<file path="src/rtl/mem_port_arbiter_if.sv">
// AXI4-lite channel bundle shared by the arbiter's requester and memory ports.
interface axi4lite #(
  parameter int unsigned AW = 32,
  parameter int unsigned DW = 32
);
  logic          awvalid;
  logic          awready;
  logic [AW-1:0] awaddr;
  logic [2:0]    awprot;
  logic          wvalid;
  logic          wready;
  logic [DW-1:0] wdata;
  logic [DW/8-1:0] wstrb;
  logic          bvalid;
  logic          bready;
  logic [1:0]    bresp;
  logic          arvalid;
  logic          arready;
  logic [AW-1:0] araddr;
  logic [2:0]    arprot;
  logic          rvalid;
  logic          rready;
  logic [DW-1:0] rdata;
  logic [1:0]    rresp;

  modport master (
    output awvalid, awaddr, awprot, wvalid, wdata, wstrb, bready,
           arvalid, araddr, arprot, rready,
    input  awready, wready, bvalid, bresp, arready, rvalid, rdata, rresp
  );

  modport slave (
    input  awvalid, awaddr, awprot, wvalid, wdata, wstrb, bready,
           arvalid, araddr, arprot, rready,
    output awready, wready, bvalid, bresp, arready, rvalid, rdata, rresp
  );
endinterface

</file>
<file path="src/rtl/mem_port_arbiter.sv">
// Two-master AXI4-lite arbiter (fetch read-only, data read/write) onto one memory port.
// Optional performance counters are built when ARB_PERF_EN is defined.
module mem_port_arbiter #(
  parameter int unsigned STARVE_LIMIT = 4,
  parameter int unsigned PERF_CNT_W   = 32
) (
  input  logic    clk,
  input  logic    rst,
  axi4lite.slave  ifetch_port,
  axi4lite.slave  data_port,
  axi4lite.master mem_port,
  output logic    busy
`ifdef ARB_PERF_EN
  ,
  output logic [PERF_CNT_W-1:0] perf_fetch_grants,
  output logic [PERF_CNT_W-1:0] perf_data_grants,
  output logic [PERF_CNT_W-1:0] perf_fetch_stall_cycles
`endif
);

  localparam int unsigned   SW    = $clog2(STARVE_LIMIT + 1);
  localparam logic [SW-1:0] LIMIT = SW'(STARVE_LIMIT);

  typedef enum logic [2:0] {IDLE, RD_ADDR, RD_RESP, WR_ADDR, WR_RESP} state_e;
  typedef enum logic {OWN_FETCH, OWN_DATA} owner_e;

  state_e        state_q, state_d;
  owner_e        owner_q, owner_d;
  logic [SW-1:0] starve_q, starve_d;
  logic          aw_done_q, aw_done_d;
  logic          w_done_q, w_done_d;

  logic f_req, dr_req, dw_req;
  logic fetch_grant, data_grant;
  logic ar_fire, r_fire, aw_fire, w_fire, b_fire;

  assign f_req  = ifetch_port.arvalid;
  assign dr_req = data_port.arvalid;
  assign dw_req = data_port.awvalid | data_port.wvalid;
  assign busy   = (state_q != IDLE);

  logic unused_fetch_wr;
  assign unused_fetch_wr = ^{ifetch_port.awvalid, ifetch_port.awaddr, ifetch_port.awprot,
                             ifetch_port.wvalid, ifetch_port.wdata, ifetch_port.wstrb,
                             ifetch_port.bready};

  always_ff @(posedge clk or posedge rst) begin
    if (rst) begin
      state_q   <= IDLE;
      owner_q   <= OWN_FETCH;
      starve_q  <= '0;
      aw_done_q <= 1'b0;
      w_done_q  <= 1'b0;
    end else begin
      state_q   <= state_d;
      owner_q   <= owner_d;
      starve_q  <= starve_d;
      aw_done_q <= aw_done_d;
      w_done_q  <= w_done_d;
    end
  end

  always_comb begin
    state_d     = state_q;
    owner_d     = owner_q;
    starve_d    = starve_q;
    aw_done_d   = aw_done_q;
    w_done_d    = w_done_q;
    fetch_grant = 1'b0;
    data_grant  = 1'b0;
    ar_fire     = 1'b0;
    r_fire      = 1'b0;
    aw_fire     = 1'b0;
    w_fire      = 1'b0;
    b_fire      = 1'b0;

    mem_port.awvalid = 1'b0;
    mem_port.awaddr  = '0;
    mem_port.awprot  = '0;
    mem_port.wvalid  = 1'b0;
    mem_port.wdata   = '0;
    mem_port.wstrb   = '0;
    mem_port.bready  = 1'b0;
    mem_port.arvalid = 1'b0;
    mem_port.araddr  = '0;
    mem_port.arprot  = '0;
    mem_port.rready  = 1'b0;

    ifetch_port.awready = 1'b0;
    ifetch_port.wready  = 1'b0;
    ifetch_port.bvalid  = 1'b0;
    ifetch_port.bresp   = '0;
    ifetch_port.arready = 1'b0;
    ifetch_port.rvalid  = 1'b0;
    ifetch_port.rdata   = '0;
    ifetch_port.rresp   = '0;

    data_port.awready = 1'b0;
    data_port.wready  = 1'b0;
    data_port.bvalid  = 1'b0;
    data_port.bresp   = '0;
    data_port.arready = 1'b0;
    data_port.rvalid  = 1'b0;
    data_port.rdata   = '0;
    data_port.rresp   = '0;

    unique case (state_q)
      IDLE: begin
        // Starved fetch outranks even a pending data write.
        if (f_req && (starve_q == LIMIT)) begin
          fetch_grant = 1'b1;
        end else if (dw_req) begin
          data_grant = 1'b1;
          state_d    = WR_ADDR;
        end else if (dr_req) begin
          data_grant = 1'b1;
          state_d    = RD_ADDR;
        end else if (f_req) begin
          fetch_grant = 1'b1;
        end
        if (fetch_grant) begin
          owner_d  = OWN_FETCH;
          state_d  = RD_ADDR;
          starve_d = '0;
        end
        if (data_grant) begin
          owner_d  = OWN_DATA;
          starve_d = !f_req ? '0 : (starve_q == LIMIT) ? starve_q : starve_q + 1'b1;
        end
      end

      RD_ADDR: begin
        if (owner_q == OWN_FETCH) begin
          mem_port.arvalid    = ifetch_port.arvalid;
          mem_port.araddr     = ifetch_port.araddr;
          mem_port.arprot     = ifetch_port.arprot;
          ifetch_port.arready = mem_port.arready;
          ar_fire             = ifetch_port.arvalid & mem_port.arready;
        end else begin
          mem_port.arvalid  = data_port.arvalid;
          mem_port.araddr   = data_port.araddr;
          mem_port.arprot   = data_port.arprot;
          data_port.arready = mem_port.arready;
          ar_fire           = data_port.arvalid & mem_port.arready;
        end
        if (ar_fire) state_d = RD_RESP;
      end

      RD_RESP: begin
        if (owner_q == OWN_FETCH) begin
          ifetch_port.rvalid = mem_port.rvalid;
          ifetch_port.rdata  = mem_port.rdata;
          ifetch_port.rresp  = mem_port.rresp;
          mem_port.rready    = ifetch_port.rready;
          r_fire             = mem_port.rvalid & ifetch_port.rready;
        end else begin
          data_port.rvalid = mem_port.rvalid;
          data_port.rdata  = mem_port.rdata;
          data_port.rresp  = mem_port.rresp;
          mem_port.rready  = data_port.rready;
          r_fire           = mem_port.rvalid & data_port.rready;
        end
        if (r_fire) state_d = IDLE;
      end

      WR_ADDR: begin
        // AW and W complete independently; a finished channel stops presenting valid.
        mem_port.awvalid  = data_port.awvalid & ~aw_done_q;
        mem_port.awaddr   = data_port.awaddr;
        mem_port.awprot   = data_port.awprot;
        data_port.awready = mem_port.awready & ~aw_done_q;
        mem_port.wvalid   = data_port.wvalid & ~w_done_q;
        mem_port.wdata    = data_port.wdata;
        mem_port.wstrb    = data_port.wstrb;
        data_port.wready  = mem_port.wready & ~w_done_q;
        aw_fire   = data_port.awvalid & ~aw_done_q & mem_port.awready;
        w_fire    = data_port.wvalid & ~w_done_q & mem_port.wready;
        aw_done_d = aw_done_q | aw_fire;
        w_done_d  = w_done_q | w_fire;
        if (aw_done_d && w_done_d) state_d = WR_RESP;
      end

      WR_RESP: begin
        data_port.bvalid = mem_port.bvalid;
        data_port.bresp  = mem_port.bresp;
        mem_port.bready  = data_port.bready;
        b_fire           = mem_port.bvalid & data_port.bready;
        if (b_fire) begin
          state_d   = IDLE;
          aw_done_d = 1'b0;
          w_done_d  = 1'b0;
        end
      end

      default: state_d = IDLE;
    endcase
  end

`ifdef ARB_PERF_EN
  logic [PERF_CNT_W-1:0] fetch_grants_q, data_grants_q, fetch_stall_q;
  logic                  fetch_stall;

  assign fetch_stall = ifetch_port.arvalid & ~((state_q != IDLE) && (owner_q == OWN_FETCH));

  always_ff @(posedge clk or posedge rst) begin
    if (rst) begin
      fetch_grants_q <= '0;
      data_grants_q  <= '0;
      fetch_stall_q  <= '0;
    end else begin
      if (fetch_grant && (fetch_grants_q != '1)) fetch_grants_q <= fetch_grants_q + 1'b1;
      if (data_grant && (data_grants_q != '1))   data_grants_q  <= data_grants_q + 1'b1;
      if (fetch_stall && (fetch_stall_q != '1))  fetch_stall_q  <= fetch_stall_q + 1'b1;
    end
  end

  assign perf_fetch_grants       = fetch_grants_q;
  assign perf_data_grants        = data_grants_q;
  assign perf_fetch_stall_cycles = fetch_stall_q;
`else
  logic [PERF_CNT_W-1:0] unused_perf_w;
  assign unused_perf_w = '0;
`endif

endmodule

</file>
<file path="src/flat_wrapper.sv">
// flat-port wrapper written by rule: the top's interface ports become plain ports
module mem_port_arbiter_flat 
#(
  parameter int unsigned STARVE_LIMIT = 4,
  parameter int unsigned PERF_CNT_W   = 32
)
  (clk, rst, busy, ifetch_port_awvalid, ifetch_port_awaddr, ifetch_port_awprot, ifetch_port_wvalid, ifetch_port_wdata, ifetch_port_wstrb, ifetch_port_bready, ifetch_port_arvalid, ifetch_port_araddr, ifetch_port_arprot, ifetch_port_rready, ifetch_port_awready, ifetch_port_wready, ifetch_port_bvalid, ifetch_port_bresp, ifetch_port_arready, ifetch_port_rvalid, ifetch_port_rdata, ifetch_port_rresp, data_port_awvalid, data_port_awaddr, data_port_awprot, data_port_wvalid, data_port_wdata, data_port_wstrb, data_port_bready, data_port_arvalid, data_port_araddr, data_port_arprot, data_port_rready, data_port_awready, data_port_wready, data_port_bvalid, data_port_bresp, data_port_arready, data_port_rvalid, data_port_rdata, data_port_rresp, mem_port_awvalid, mem_port_awaddr, mem_port_awprot, mem_port_wvalid, mem_port_wdata, mem_port_wstrb, mem_port_bready, mem_port_arvalid, mem_port_araddr, mem_port_arprot, mem_port_rready, mem_port_awready, mem_port_wready, mem_port_bvalid, mem_port_bresp, mem_port_arready, mem_port_rvalid, mem_port_rdata, mem_port_rresp);
  axi4lite ifetch_port_i ();
  axi4lite data_port_i ();
  axi4lite mem_port_i ();
  input  logic clk;
  input  logic rst;
  output logic busy;
  input wire logic [$bits(ifetch_port_i.awvalid)-1:0] ifetch_port_awvalid;
  input wire logic [$bits(ifetch_port_i.awaddr)-1:0] ifetch_port_awaddr;
  input wire logic [$bits(ifetch_port_i.awprot)-1:0] ifetch_port_awprot;
  input wire logic [$bits(ifetch_port_i.wvalid)-1:0] ifetch_port_wvalid;
  input wire logic [$bits(ifetch_port_i.wdata)-1:0] ifetch_port_wdata;
  input wire logic [$bits(ifetch_port_i.wstrb)-1:0] ifetch_port_wstrb;
  input wire logic [$bits(ifetch_port_i.bready)-1:0] ifetch_port_bready;
  input wire logic [$bits(ifetch_port_i.arvalid)-1:0] ifetch_port_arvalid;
  input wire logic [$bits(ifetch_port_i.araddr)-1:0] ifetch_port_araddr;
  input wire logic [$bits(ifetch_port_i.arprot)-1:0] ifetch_port_arprot;
  input wire logic [$bits(ifetch_port_i.rready)-1:0] ifetch_port_rready;
  output wire logic [$bits(ifetch_port_i.awready)-1:0] ifetch_port_awready;
  output wire logic [$bits(ifetch_port_i.wready)-1:0] ifetch_port_wready;
  output wire logic [$bits(ifetch_port_i.bvalid)-1:0] ifetch_port_bvalid;
  output wire logic [$bits(ifetch_port_i.bresp)-1:0] ifetch_port_bresp;
  output wire logic [$bits(ifetch_port_i.arready)-1:0] ifetch_port_arready;
  output wire logic [$bits(ifetch_port_i.rvalid)-1:0] ifetch_port_rvalid;
  output wire logic [$bits(ifetch_port_i.rdata)-1:0] ifetch_port_rdata;
  output wire logic [$bits(ifetch_port_i.rresp)-1:0] ifetch_port_rresp;
  input wire logic [$bits(data_port_i.awvalid)-1:0] data_port_awvalid;
  input wire logic [$bits(data_port_i.awaddr)-1:0] data_port_awaddr;
  input wire logic [$bits(data_port_i.awprot)-1:0] data_port_awprot;
  input wire logic [$bits(data_port_i.wvalid)-1:0] data_port_wvalid;
  input wire logic [$bits(data_port_i.wdata)-1:0] data_port_wdata;
  input wire logic [$bits(data_port_i.wstrb)-1:0] data_port_wstrb;
  input wire logic [$bits(data_port_i.bready)-1:0] data_port_bready;
  input wire logic [$bits(data_port_i.arvalid)-1:0] data_port_arvalid;
  input wire logic [$bits(data_port_i.araddr)-1:0] data_port_araddr;
  input wire logic [$bits(data_port_i.arprot)-1:0] data_port_arprot;
  input wire logic [$bits(data_port_i.rready)-1:0] data_port_rready;
  output wire logic [$bits(data_port_i.awready)-1:0] data_port_awready;
  output wire logic [$bits(data_port_i.wready)-1:0] data_port_wready;
  output wire logic [$bits(data_port_i.bvalid)-1:0] data_port_bvalid;
  output wire logic [$bits(data_port_i.bresp)-1:0] data_port_bresp;
  output wire logic [$bits(data_port_i.arready)-1:0] data_port_arready;
  output wire logic [$bits(data_port_i.rvalid)-1:0] data_port_rvalid;
  output wire logic [$bits(data_port_i.rdata)-1:0] data_port_rdata;
  output wire logic [$bits(data_port_i.rresp)-1:0] data_port_rresp;
  output wire logic [$bits(mem_port_i.awvalid)-1:0] mem_port_awvalid;
  output wire logic [$bits(mem_port_i.awaddr)-1:0] mem_port_awaddr;
  output wire logic [$bits(mem_port_i.awprot)-1:0] mem_port_awprot;
  output wire logic [$bits(mem_port_i.wvalid)-1:0] mem_port_wvalid;
  output wire logic [$bits(mem_port_i.wdata)-1:0] mem_port_wdata;
  output wire logic [$bits(mem_port_i.wstrb)-1:0] mem_port_wstrb;
  output wire logic [$bits(mem_port_i.bready)-1:0] mem_port_bready;
  output wire logic [$bits(mem_port_i.arvalid)-1:0] mem_port_arvalid;
  output wire logic [$bits(mem_port_i.araddr)-1:0] mem_port_araddr;
  output wire logic [$bits(mem_port_i.arprot)-1:0] mem_port_arprot;
  output wire logic [$bits(mem_port_i.rready)-1:0] mem_port_rready;
  input wire logic [$bits(mem_port_i.awready)-1:0] mem_port_awready;
  input wire logic [$bits(mem_port_i.wready)-1:0] mem_port_wready;
  input wire logic [$bits(mem_port_i.bvalid)-1:0] mem_port_bvalid;
  input wire logic [$bits(mem_port_i.bresp)-1:0] mem_port_bresp;
  input wire logic [$bits(mem_port_i.arready)-1:0] mem_port_arready;
  input wire logic [$bits(mem_port_i.rvalid)-1:0] mem_port_rvalid;
  input wire logic [$bits(mem_port_i.rdata)-1:0] mem_port_rdata;
  input wire logic [$bits(mem_port_i.rresp)-1:0] mem_port_rresp;
  assign ifetch_port_i.awvalid = ifetch_port_awvalid;
  assign ifetch_port_i.awaddr = ifetch_port_awaddr;
  assign ifetch_port_i.awprot = ifetch_port_awprot;
  assign ifetch_port_i.wvalid = ifetch_port_wvalid;
  assign ifetch_port_i.wdata = ifetch_port_wdata;
  assign ifetch_port_i.wstrb = ifetch_port_wstrb;
  assign ifetch_port_i.bready = ifetch_port_bready;
  assign ifetch_port_i.arvalid = ifetch_port_arvalid;
  assign ifetch_port_i.araddr = ifetch_port_araddr;
  assign ifetch_port_i.arprot = ifetch_port_arprot;
  assign ifetch_port_i.rready = ifetch_port_rready;
  assign ifetch_port_awready = ifetch_port_i.awready;
  assign ifetch_port_wready = ifetch_port_i.wready;
  assign ifetch_port_bvalid = ifetch_port_i.bvalid;
  assign ifetch_port_bresp = ifetch_port_i.bresp;
  assign ifetch_port_arready = ifetch_port_i.arready;
  assign ifetch_port_rvalid = ifetch_port_i.rvalid;
  assign ifetch_port_rdata = ifetch_port_i.rdata;
  assign ifetch_port_rresp = ifetch_port_i.rresp;
  assign data_port_i.awvalid = data_port_awvalid;
  assign data_port_i.awaddr = data_port_awaddr;
  assign data_port_i.awprot = data_port_awprot;
  assign data_port_i.wvalid = data_port_wvalid;
  assign data_port_i.wdata = data_port_wdata;
  assign data_port_i.wstrb = data_port_wstrb;
  assign data_port_i.bready = data_port_bready;
  assign data_port_i.arvalid = data_port_arvalid;
  assign data_port_i.araddr = data_port_araddr;
  assign data_port_i.arprot = data_port_arprot;
  assign data_port_i.rready = data_port_rready;
  assign data_port_awready = data_port_i.awready;
  assign data_port_wready = data_port_i.wready;
  assign data_port_bvalid = data_port_i.bvalid;
  assign data_port_bresp = data_port_i.bresp;
  assign data_port_arready = data_port_i.arready;
  assign data_port_rvalid = data_port_i.rvalid;
  assign data_port_rdata = data_port_i.rdata;
  assign data_port_rresp = data_port_i.rresp;
  assign mem_port_awvalid = mem_port_i.awvalid;
  assign mem_port_awaddr = mem_port_i.awaddr;
  assign mem_port_awprot = mem_port_i.awprot;
  assign mem_port_wvalid = mem_port_i.wvalid;
  assign mem_port_wdata = mem_port_i.wdata;
  assign mem_port_wstrb = mem_port_i.wstrb;
  assign mem_port_bready = mem_port_i.bready;
  assign mem_port_arvalid = mem_port_i.arvalid;
  assign mem_port_araddr = mem_port_i.araddr;
  assign mem_port_arprot = mem_port_i.arprot;
  assign mem_port_rready = mem_port_i.rready;
  assign mem_port_i.awready = mem_port_awready;
  assign mem_port_i.wready = mem_port_wready;
  assign mem_port_i.bvalid = mem_port_bvalid;
  assign mem_port_i.bresp = mem_port_bresp;
  assign mem_port_i.arready = mem_port_arready;
  assign mem_port_i.rvalid = mem_port_rvalid;
  assign mem_port_i.rdata = mem_port_rdata;
  assign mem_port_i.rresp = mem_port_rresp;
  mem_port_arbiter #(.STARVE_LIMIT(STARVE_LIMIT), .PERF_CNT_W(PERF_CNT_W)) u_core (.clk(clk), .rst(rst), .ifetch_port(ifetch_port_i), .data_port(data_port_i), .mem_port(mem_port_i), .busy(busy));
endmodule
</file>
<file path="config.mk">
export PLATFORM = ihp-sg13g2
export DESIGN_NAME = mem_port_arbiter_flat
export DESIGN_NICKNAME = d
export VERILOG_FILES = /design/src/rtl/mem_port_arbiter_if.sv /design/src/rtl/mem_port_arbiter.sv /design/src/flat_wrapper.sv
export SDC_FILE = /design/constraint.sdc
export NUM_CORES = 1
export LEC_CHECK = 0
export BUFFER_PORTS_ARGS = -buffer_cell sg13g2_buf_2
export CAP_MARGIN = 20
export CORE_ASPECT_RATIO = 1.25
export CORE_MARGIN = 24
export CORE_UTILIZATION = 26
export DETAILED_ROUTE_END_ITERATION = 8
export PLACE_DENSITY = 0.86
export SETUP_SLACK_MARGIN = 0.15
export SLEW_MARGIN = 15
export SYNTH_ARGS = -nofsm -noshare
export SYNTH_HDL_FRONTEND = slang
export SYNTH_SLANG_ARGS = --single-unit
</file>
<file path="constraint.sdc">
create_clock -name clk -period 0.9 [get_ports clk]
set_input_delay 0.09 -clock clk [delete_from_list [all_inputs] [get_ports clk]]
set_output_delay 0.09 -clock clk [all_outputs]
set_load 0.01 [all_outputs]
</file>
# [Word-level counts from Yosys, hierarchy flattened]
# Cells that the tools add are included.
[word_totals] word_cells=110 register_bits=9 output_inout_bits=194
[op_classes] bitwise_logic=16 n_reduce_logical=10 n_mux=66 eq_ne=12 add_sub_neg=1
[ops] operator="$mux 32" count=8
[ops] operator="$mux 3" count=15
[ops] operator="$mux 1" count=34
[ops] operator="$pmux 3 s5" count=1
[ops] operator="$and 1x1->1" count=11
[ops] operator="$mux 2" count=5
[ops] operator="$ne 2x1->1 const B" count=4
[ops] operator="$eq 3x2->1 const B" count=2
[ops] operator="$eq 3x3->1 const B" count=2
[ops] operator="$ne 3x3->1 const B" count=2
[ops] operator="$reduce_and 6->1" count=1
[ops] operator="$mux 4" count=1
[ops] operator="$ne 4x2->1 const B" count=1
[ops] operator="$pmux 1 s2" count=2
[ops] operator="$reduce_and 2->1" count=2
[ops] operator="$reduce_bool 2->1" count=2
[ops] operator="$add 3x1->3 const B" count=1
[ops] operator="$eq 3x1->1 const B" count=1
[ops] operator="$logic_not 3->1" count=1
[ops] operator="$or 1x1->1" count=3
[ops] operator="$reduce_and 3->1" count=1
[ops] operator="$reduce_bool 3->1" count=1
[ops] operator="$logic_and 1x1->1" count=2
[ops] operator="$not 1->1" count=2

# [Longest topological paths before layout]
# Gate-level depths: netlist of run 1.
[depth] word_depth=7 depth_mapped=6 mapped_depth_nobuf=4

# [Least setup slack after synthesis of run 1]
# Ideal clock, no wire load.
[synth_path] path_type="register -> output" start="register u_core.state_q[2]" end="output data_port_rdata[10]" stages_incl_launch_ff=5 t_required_ns=0.810 t_arrival_ns=0.814 setup_slack_ns=-0.004 path_buffers=1 cell_sequence="dfrbpq_1 > nand2b_2 > nor3_2 > buf_8 > and2_1"
[synth_between] elab_chain_len=2
[synth_lines] item="from (decl)" line="mem_port_arbiter.sv:27" source="state_e state_q, state_d;"
[synth_lines] item="from (signal assigned)" line="mem_port_arbiter.sv:55" source="state_q <= state_d;"
[synth_lines] item="$eq 3x2->1" line="mem_port_arbiter.sv:107" source="unique case (state_q)"
[synth_lines] item="$mux 32" line="mem_port_arbiter.sv:107"
[synth_lines] item="to (decl)" line="flat_wrapper.sv:50" source="output wire logic [$bits(data_port_i.rdata)-1:0] data_port_rdata;"
# No other way between the ends.

# [Worst setup path after layout of run 1]
[layout_path] start="register u_core.state_q[2]" end="output mem_port_wdata[5]"
[layout_between] elab_chain_len=2
[layout_lines] item="$eq 3x2->1" line="mem_port_arbiter.sv:107"
[layout_lines] item="$mux 32" line="mem_port_arbiter.sv:107"
[layout_lines] item="to (decl)" line="flat_wrapper.sv:56" source="output wire logic [$bits(mem_port_i.wdata)-1:0] mem_port_wdata;"
# No other way between the ends.

==> impl_metrics.toml, run 1 <==
[status]
status = "finished, violations left"
failed_checks = "negative setup slack"

[sta]
relSlewSlack = 0.903
drv_fanout = 0
clock.fmax_mhz = 892
hold_violations = 0
fin_skew_ns = 0.000144
worst_pin_slew_ns = 0.242
drv_slew = 0
period_share = 1.25
fin_crit_ns = 1.12
fin_ws_ns = -0.221
holdWs_ns = 0.109
rsz0062_at_grt = "true"
setup_violations = 196

[yosys]
synth_comb_area_leader = "simple AND/OR/NAND/NOR gates"
netlist_top_cells_area = "and2_1, dfrbpq_1, a21oi_1"
syn_area_sq_um = 3730
synth.yosys.seq_area_share = 0.118
synth_cells = 367
synth-seq-cells = 9
synth.mux.area_fraction = 0.00972
synth-simple-area-share = 0.616
synth_xor_area_frac = 0.00389
syn_area_per_cell_sq_um = 10.2
synth-compound-area-share = 0.136
synth_top_area_frac = 0.452
synth_cell_types = 28
ys.warnings.count = 1
yosys.area.top_type = "and2_1"

[setup_path]
critPathBufInv = 4
crit_path_start = "u_core.state_q[2]"
arrival_ns = 1.03
startpoint_type = "flip-flop"
critPathMaxStageDelay_ns = 0.18
cp_data_required_time_ns = 0.81
crit_fanout = 8
path_delay_family = "buffers and inverters"
r2r-start = "u_core.state_q[2]"
crit_slowest_cell = "dfrbpq_2"
cp_common_cell = "buf_16"
worst-setup-path-type = "reg -> out"
crit_chain = "nand2b_2 > nor2_2 > buf_8 > buf_16 > buf_16 > and2_1 > buf_2"
worst_setup_path_end_kind = "primary output"

[clock_tree]
cts_tree = "done"
clockBufferDepth = 2
postCtsHoldBufs = 0
clkSinkCount = 9
clk_latency_ns = 0.17
cts_buffers = 3
path_clk_slew_ns = 0.04
htreeDepth = 1
cts_root_buffer = "buf_4"

[drt]
drc = 0
drt-total-wl_microns = 25500
drt_iter0_markers = 211
first_pass_iters = 4
viasPerCell = 4.82
wl_per_cell_microns = 31.6
drt.antenna.violating_nets = 0
metal3WireLength_microns = 11400
wl_metal4_microns = 427
wl_metal2_microns = 13700
vias = 3884

[job]
cap_violations = 0

[global_routing]
grt_max_degree = 9
grt.overflow.total = 0
antenna_found_initial = 0
grt_usage = 0.108
grt_pass1_wl_microns = 32600
grt_pass1_vias = 3810

[floorplanning]
fp.dieArea_sq_um = 28200
start_util = 0.271
io_pins = 459
n_tap_cell = 0
die_h_microns = 182
rows = 34
dieWidth_microns = 155
coreArea_sq_um = 13800

[pwr]
power_leakage_nw = 401
vdd_drop_max_uv = 8770
p_per_area_nw_per_um2 = 1000

[placed_design]
placed_cells = 789
dpl_cell_area_sq_um = 7720
gp_congestion = 0.657
dp_slack_ns = -0.0630
hpwl_microns = 22200
port_buffers = 379

[cells_and_area]
final_nets = 1071
fin_area_sq_um = 8970
fillers = 759
n_antenna_cell = 0
instances_no_fill = 805
fin_util = 0.652
syn_to_final_growth_pct = 140
final_layout_size_suffix_gt1_frac = 0.619

[min_path]
min_path_type = "in -> reg"
min_from = "mem_port_awready"
-- cells by family after synthesis --
family,count (synthesis)
and+or+nand+nor,260
AOI/OAI and AO/OA,54
buffers and inverters,40
DFF,9
muxes,2
xor gates and xnor gates,1
other,1
-- state kept, by name (all words and copies together) (netlist names) --
name / count
u_core.aw_done_q: 1
u_core.owner_q: 1
u_core.state_q: 3
u_core.w_done_q: 1
u_core.starve_q: 3
-- final timing paths --
check / to / slack [ns] / cells past startpoint
setup / recovery: mem_port_wdata[5] / -0.22 / 7
hold / removal: u_core.aw_done_q / 0.11 / 3
setup reg to reg: u_core.state_q[0] / -0.16 / 8
hold reg to reg: u_core.starve_q[2] / 0.32 / 2
max in group asynchronous: u_core.aw_done_q / 0.57 / 3
min in group asynchronous: u_core.w_done_q / 0.13 / 2
-- cell usage after synthesis --
cell	count
a21o_1	3
a21oi_1	40
a22oi_1	3
and2_1	186
and4_1	1
buf_1	15
buf_2	9
buf_8	8
dfrbpq_1	9
inv_1	7
inv_4	1
mux2_1	2
nand2_1	8
nand2b_1	1
nand2b_2	1
nand3_1	2
nand3b_1	2
nor2_1	46
nor2b_1	3
nor3_1	4
nor3_2	2
nor4_1	1
o21ai_1	8
or2_1	1
or2_2	1
or3_1	1
tielo	1
xor2_1	1
-- layer usage --
layer,track usage,part of all wire,vias up
Metal1,-,-,2026
Metal2,0.268,0.54,1790
Metal5,0,0,-
Metal4,0,0.017,0
Metal3,0.175,0.45,68
-- timing repair --
item                                    in CTS  in global routing
pin swaps                                   36                 84
resized for setup                           51                 74
endpoints found under the setup margin     198                198
cloned                                       0                  0
setup buffers                                7                  5
-- report_power, final --
part | switching, mW | internal [mW]
Clock | 0.101 | 0.126
Combinational | 3.29 | 4.59
Sequential | 0.131 | 0.772
Total | 3.53 | 5.49
-- area by class of cell --
class | instances | area, sq um | share of cell area
flip-flops and latches | 9 | 448 | 0.0500
inverters | 8 | 52.6 | 0.00587
repair buffers | 462 | 5330 | 0.595
clock buffers | 3 | 43.5 | 0.00486
multi-input cells | 317 | 3050 | 0.340
clock inverters | 1 | 5.44 | 0.000607
tie cells | 5 | 36.3 | 0.00405
-- metrics by stage --
step	setup TNS [ns]	power, mW
after detailed placement	-2.84	6.68
after CTS	-32.42	7.68
after global routing	-42.31	9.59
final	-29.79	9.01
after floorplan	0	4.08
after global placement	-2.35	6.60
-- worst reg2reg max path: stages (launching register included) --
cell and delay (ns):
dfrbpq_2 0.18, nand2b_2 0.13, buf_2 0.10, or2_2 0.15, buf_1 0.08, buf_1 0.06, buf_1 0.07, o21ai_1 0.09
or2_1 0.08
-- cells in the final DEF, fill, tap and decap left out, drive strengths merged --
cell | Yosys | final
mux2 | 2 | 2
xor2 | 1 | 1
a21o | 3 | 3
nand3 | 2 | 2
nor3 | 6 | 6
nor2 | 46 | 46
dfrbpq | 9 | 9
nor4 | 1 | 1
nand2 | 8 | 8
and4 | 1 | 1
nor2b | 3 | 3
or2 | 2 | 2
inv | 8 | 9
tielo | 1 | 5
o21ai | 8 | 8
nand3b | 2 | 2
or3 | 1 | 1
buf | 32 | 465
a22oi | 3 | 3
nand2b | 2 | 2
and2 | 186 | 186
a21oi | 40 | 40
(Power assumes the default switching activity.)
==> run 2, diff against run 1 <==
--- a/config.mk
+++ b/config.mk
@@ -9,9 +9,9 @@
 export CAP_MARGIN = 20
 export CORE_ASPECT_RATIO = 1.25
 export CORE_MARGIN = 24
-export CORE_UTILIZATION = 26
+export CORE_UTILIZATION = 31
 export DETAILED_ROUTE_END_ITERATION = 8
-export PLACE_DENSITY = 0.86
+export PLACE_DENSITY = 0.95
 export SETUP_SLACK_MARGIN = 0.15
 export SLEW_MARGIN = 15
 export SYNTH_ARGS = -nofsm -noshare
==> constraint.sdc (replaced) <==
create_clock -name clk -period 1.36 [get_ports clk]
set_input_delay 0.136 -clock clk [delete_from_list [all_inputs] [get_ports clk]]
set_output_delay 0.136 -clock clk [all_outputs]
set_load 0.01 [all_outputs]
==> run 2 against run 1 <==
Effect of this change:
- the run now ends clean
- worst hold slack gained 0.047 ns
- count of clock-buffer cells in the layout is the same
- critical endpoint is now data_port_rdata[12]
- wire length shrank 1.7%
==> impl_metrics.toml, run 2 (synthesis results as in run 1) <==
[status]
status = "complete, no violations"

[cells_and_area]
final_common_cell = "buf_2"
syn_to_final_growth_pct = 110
final_nets = 1052
seq_area_sq_um = 446
fillers = 603
instances_no_fill = 786
n_antenna_cell = 0
multiInputGateArea_sq_um = 2880
biggestRegsByFlops = "u_core.starve_q x3, u_core.state_q x3"
final_layout_size_suffix_gt1_frac = 0.552
mostFrequentLayoutCells = "buf_2, and2_1, nor2_1"

[min_path]
min_from = "mem_port_awready"
min_to = "u_core.aw_done_q"
whs_path_depth = 3
min_path_type = "in -> reg"

[placed_design]
placed_cells = 768
port_buffers = 379
hpwl_microns = 21900
dp_slack_ns = 0.112
gp_congestion = 0.728

[sta]
drv_fanout = 0
rsz0062_at_grt = "true"
drv_slew = 0
hold_violations = 0
fin_ws_ns = 0.129
clock.fmax_mhz = 813
fin_skew_ns = 0.00426
period_share = 0.905
setup_violations = 0
fin_crit_ns = 1.23
worst_pin_slew_ns = 0.310
setup_tns_ns = 0
relSlewSlack = 0.876

[floorplanning]
die_h_microns = 171
rows = 31
io_pins = 459
dieWidth_microns = 146
start_util = 0.325
n_tap_cell = 0
coreArea_sq_um = 11500
fp.dieArea_sq_um = 25000

[pwr]
vdd_drop_max_uv = 7520
power_leakage_nw = 305
p_per_area_nw_per_um2 = 605
p_total_mw = 4.74

[clock_tree]
cts_buffers = 3
postCtsHoldBufs = 0
path_clk_slew_ns = 0.04
htreeDepth = 1
clkSinkCount = 9
clockBufferDepth = 2
cts_tree = "done"
clk_latency_ns = 0.17
cts_root_buffer = "buf_4"

[drt]
wl_metal4_microns = 799
metal3WireLength_microns = 12600
drc = 0
wl_metal2_microns = 11600
drt.antenna.violating_nets = 0
first_pass_iters = 4
drt_iter0_markers = 293
vias = 3916
wl_per_cell_microns = 31.9
drt-total-wl_microns = 25000
viasPerCell = 4.98

[global_routing]
grt_usage = 0.124
grt_pass1_wl_microns = 32300
grt_max_degree = 9
antenna_found_initial = 0
grt_pass1_vias = 3628
grt.overflow.total = 0

[setup_path]
startpoint_type = "flip-flop"
arrival_ns = 1.09
crit_path_start = "u_core.state_q[2]"
worst_r2r_endpoint = "u_core.state_q[0]"
crit_fanout = 5
rr_worst_depth = 5
worst_setup_path_end_kind = "primary output"
cp_data_required_time_ns = 1.22
worst-setup-path-type = "reg -> out"
reg2reg_setup_slack_ns = 0.23
r2r-start = "u_core.state_q[0]"

[job]
cap_violations = 0
run 2: cell type report:
cell class	instances	area share
clock inverter	1	0.000694
sequential	9	0.0569
multi-input combinational	317	0.367
clock buffer	3	0.00555
timing repair buffer	443	0.559
inverter	8	0.00625
tie	5	0.00463
run 2: critical path, cell delays in order, from the launching register on:
cell and delay, ns:
dfrbpq_2 0.20, nand2b_2 0.15, nor3_2 0.16, buf_8 0.14, buf_2 0.09, and2_1 0.09, buf_2 0.09
run 2: worst max-delay path by stage:
stage                                      end
final                      data_port_rdata[12]
after CTS                   mem_port_wdata[26]
after global placement      mem_port_wdata[25]
after floorplan            data_port_rdata[10]
after detailed placement   mem_port_awaddr[12]
after global routing      ifetch_port_rdata[7]
run 2: report_power, final:
| group | internal (mW) | total (mW) | switching [mW] |
|---|---|---|---|
| Clock | 0.0830 | 0.144 | 0.0612 |
| Combinational | 2.10 | 4.00 | 1.90 |
| Sequential | 0.508 | 0.595 | 0.0862 |
| Total | 2.70 | 4.74 | 2.05 |
run 2: layer usage:
layer / GRT usage / vias to the layer above / part of all wire
Metal4: 0.000371 / 0 / 0.032
Metal2: 0.289 / 1762 / 0.46
Metal1: - / 1989 / -
Metal3: 0.214 / 165 / 0.50
Metal5: 0 / - / 0
run 2: what timing repair did:
action / in CTS / in global routing
endpoints found under the setup margin: 159 / 181
setup buffers: 12 / 2
pin swaps: 7 / 26
resized for setup: 39 / 30
endpoints found under the hold margin: 0 / 0
run 2: stage by stage:
step	utilization	hold WS [ns]	instance area [sq um]
final	0.683	0.156	7840
after global routing	0.683	0.152	7840
after CTS	0.659	0.148	7560
after detailed placement	0.628	0.297	7210
after global placement	0.628	0.295	7210
after floorplan	-	0.238	3760
==> run 3, diff against run 2 <==
--- a/config.mk
+++ b/config.mk
@@ -10,6 +10,7 @@
 export CORE_ASPECT_RATIO = 1.25
 export CORE_MARGIN = 24
 export CORE_UTILIZATION = 31
+export CTS_BUF_LIST = sg13g2_buf_8 sg13g2_buf_16
 export DETAILED_ROUTE_END_ITERATION = 8
 export PLACE_DENSITY = 0.95
 export SETUP_SLACK_MARGIN = 0.15
==> run 3 against run 2 <==
Effect of this change:
- via count shrank 0.97%
- sequential cell count unchanged
- die area did not move
- utilization grew 0.60 points
- register-to-register slack better by 0.04 ns
- worst hold slack improved by 0.050 ns
- combinational power about the same
- worst setup slack worse by 0.0098 ns
- global-route usage decreased by 0.12 points
- critical endpoint is now mem_port_wdata[26]
- largest cell class unchanged
==> impl_metrics.toml, run 3 (synthesis results as in run 1) <==
[sta]
hold_violations = 0
setup_tns_ns = 0
worst_pin_slew_ns = 0.307
fin_crit_ns = 1.24
relSlewSlack = 0.878
fin_ws_ns = 0.120
clock.fmax_mhz = 806
fin_skew_ns = 0.00228
setup_violations = 0
drv_fanout = 0
period_share = 0.912
rsz0062_at_grt = "true"
drv_slew = 0

[cells_and_area]
mostFrequentLayoutCells = "buf_2, and2_1, nor2_1"
syn_to_final_growth_pct = 112
final_nets = 1046
final_layout_size_suffix_gt1_frac = 0.558
n_antenna_cell = 0
fillers = 594
biggestRegsByFlops = "u_core.starve_q x3, u_core.state_q x3"
fin_util = 0.689
final_common_cell = "buf_2"
multiInputGateArea_sq_um = 2870
seq_area_sq_um = 446

[drt]
viasPerCell = 4.97
first_pass_iters = 4
drt.antenna.violating_nets = 0
wl_metal4_microns = 911
drt-total-wl_microns = 25100
wl_per_cell_microns = 32.2
metal3WireLength_microns = 12600
drc = 0
drt_iter0_markers = 255
wl_metal2_microns = 11600
vias = 3878

[clock_tree]
clk_latency_ns = 0.13
cts_tree = "done"
cts_buffers = 3
postCtsHoldBufs = 0
clockBufferDepth = 2
htreeDepth = 1
path_clk_slew_ns = 0.03
clkSinkCount = 9
cts_root_buffer = "buf_8"

[floorplanning]
rows = 31
io_pins = 459
dieWidth_microns = 146
coreArea_sq_um = 11500
die_h_microns = 171
n_tap_cell = 0
start_util = 0.325
fp.dieArea_sq_um = 25000

[min_path]
min_path_type = "in -> reg"

[setup_path]
worst-setup-path-type = "reg -> out"
arrival_ns = 1.10
worst_setup_path_end_kind = "primary output"
crit_fanout = 8
cp_data_required_time_ns = 1.22
critPathMaxStageDelay_ns = 0.19
crit_chain = "nand2b_2 > nor2_2 > buf_2 > buf_16 > buf_16 > and2_2 > buf_8"
startpoint_type = "flip-flop"
crit_slowest_cell = "dfrbpq_2"
cp_common_cell = "buf_16"

[pwr]
seqPwrFrac = 0.124
combPwrFrac = 0.826
vdd_drop_max_uv = 6770
swShare = 0.424
p_per_area_nw_per_um2 = 613
power_frac_clock = 0.049
power_leakage_nw = 307
switchingPower_mw = 2.06
internal_power_mw = 2.79

[job]
cap_violations = 0

[global_routing]
grt_usage = 0.123
grt.overflow.total = 0
grt_pass1_vias = 3598
antenna_found_initial = 0
grt_pass1_wl_microns = 31800
grt_max_degree = 9

[placed_design]
port_buffers = 379
hpwl_microns = 21900
dp_slack_ns = 0.112
gp_congestion = 0.728

[status]
status = "complete, no violations"
-- run 3: cell types whose count changed in the layout (fill, tap and decap cells not counted) --
| cell | previous run | this run |
|---|---|---|
| nor2_1 | 43 | 44 |
| nor3_1 | 3 | 4 |
| buf_4 | 6 | 1 |
| buf_16 | 4 | 6 |
| and2_1 | 186 | 185 |
| and2_2 | 0 | 1 |
| buf_1 | 25 | 17 |
| nor2_2 | 3 | 2 |
| buf_8 | 17 | 22 |
| nor3_2 | 3 | 2 |
-- run 3: metrics by stage --
stage / area [sq um] / power (mW) / instances / hold slack [ns]
2_1_floorplan: 3760 / 2.44 / 371 / 0.238
3_3_place_gp: 7210 / 3.79 / 768 / 0.295
3_5_place_dp: 7210 / 3.85 / 768 / 0.297
4_1_cts: 7470 / 4.35 / 779 / 0.193
5_1_grt: 7910 / 5.19 / 780 / 0.204
6_report: 7910 / 4.85 / 780 / 0.205
-- run 3: layout make-up --
cell class,instances,area share
Multi-Input combinational cell,317,0.363
Tie cell,5,0.00459
Inverter,8,0.00619
Clock buffer,3,0.00894
Sequential cell,9,0.0564
Timing Repair Buffer,437,0.560
Clock inverter,1,0.000688
-- run 3: repair_timing --
item | 4_1_cts | 5_1_grt
setup buffers | 7 | 1
setup endpoints to repair | 123 | 171
resized for setup | 26 | 53
pin swaps | 2 | 47
-- run 3: worst max-delay path: cells and delay by family (launching register included) --
| kind | cells | cell delay (ns) |
|---|---|---|
| and+or+nand+nor | 3 | 0.41 |
| buffers and inverters | 4 | 0.37 |
| DFF | 1 | 0.19 |
-- run 3: power groups by stage --
stage                     combinational (mW)  clock [mW]  sequential (mW)
after global placement                  3.20           0            0.591
after CTS                               3.52       0.242            0.593
after global routing                    4.32       0.257            0.613
after floorplan                         1.88           0            0.552
after detailed placement                3.26           0            0.591
final                                   4.01       0.240            0.603
-- run 3: metal layers --
layer | vias up | part of all wire | track usage
Metal5 | - | 0 | 0
Metal4 | 0 | 0.036 | 0.000371
Metal3 | 144 | 0.50 | 0.213
Metal2 | 1755 | 0.46 | 0.286
Metal1 | 1979 | - | -
-- run 3: final timing paths --
kind | startpoint | endpoint | slack, ns | depth (start not counted)
min | mem_port_awready | u_core.aw_done_q | 0.21 | 3
max reg2reg | u_core.state_q[0] | u_core.starve_q[0] | 0.27 | 4
min in group asynchronous | rst | u_core.starve_q[2] | 0.22 | 2
min reg2reg | u_core.aw_done_q | u_core.aw_done_q | 0.31 | 2
max in group asynchronous | rst | u_core.w_done_q | 0.86 | 3
max | u_core.state_q[2] | mem_port_wdata[26] | 0.12 | 7
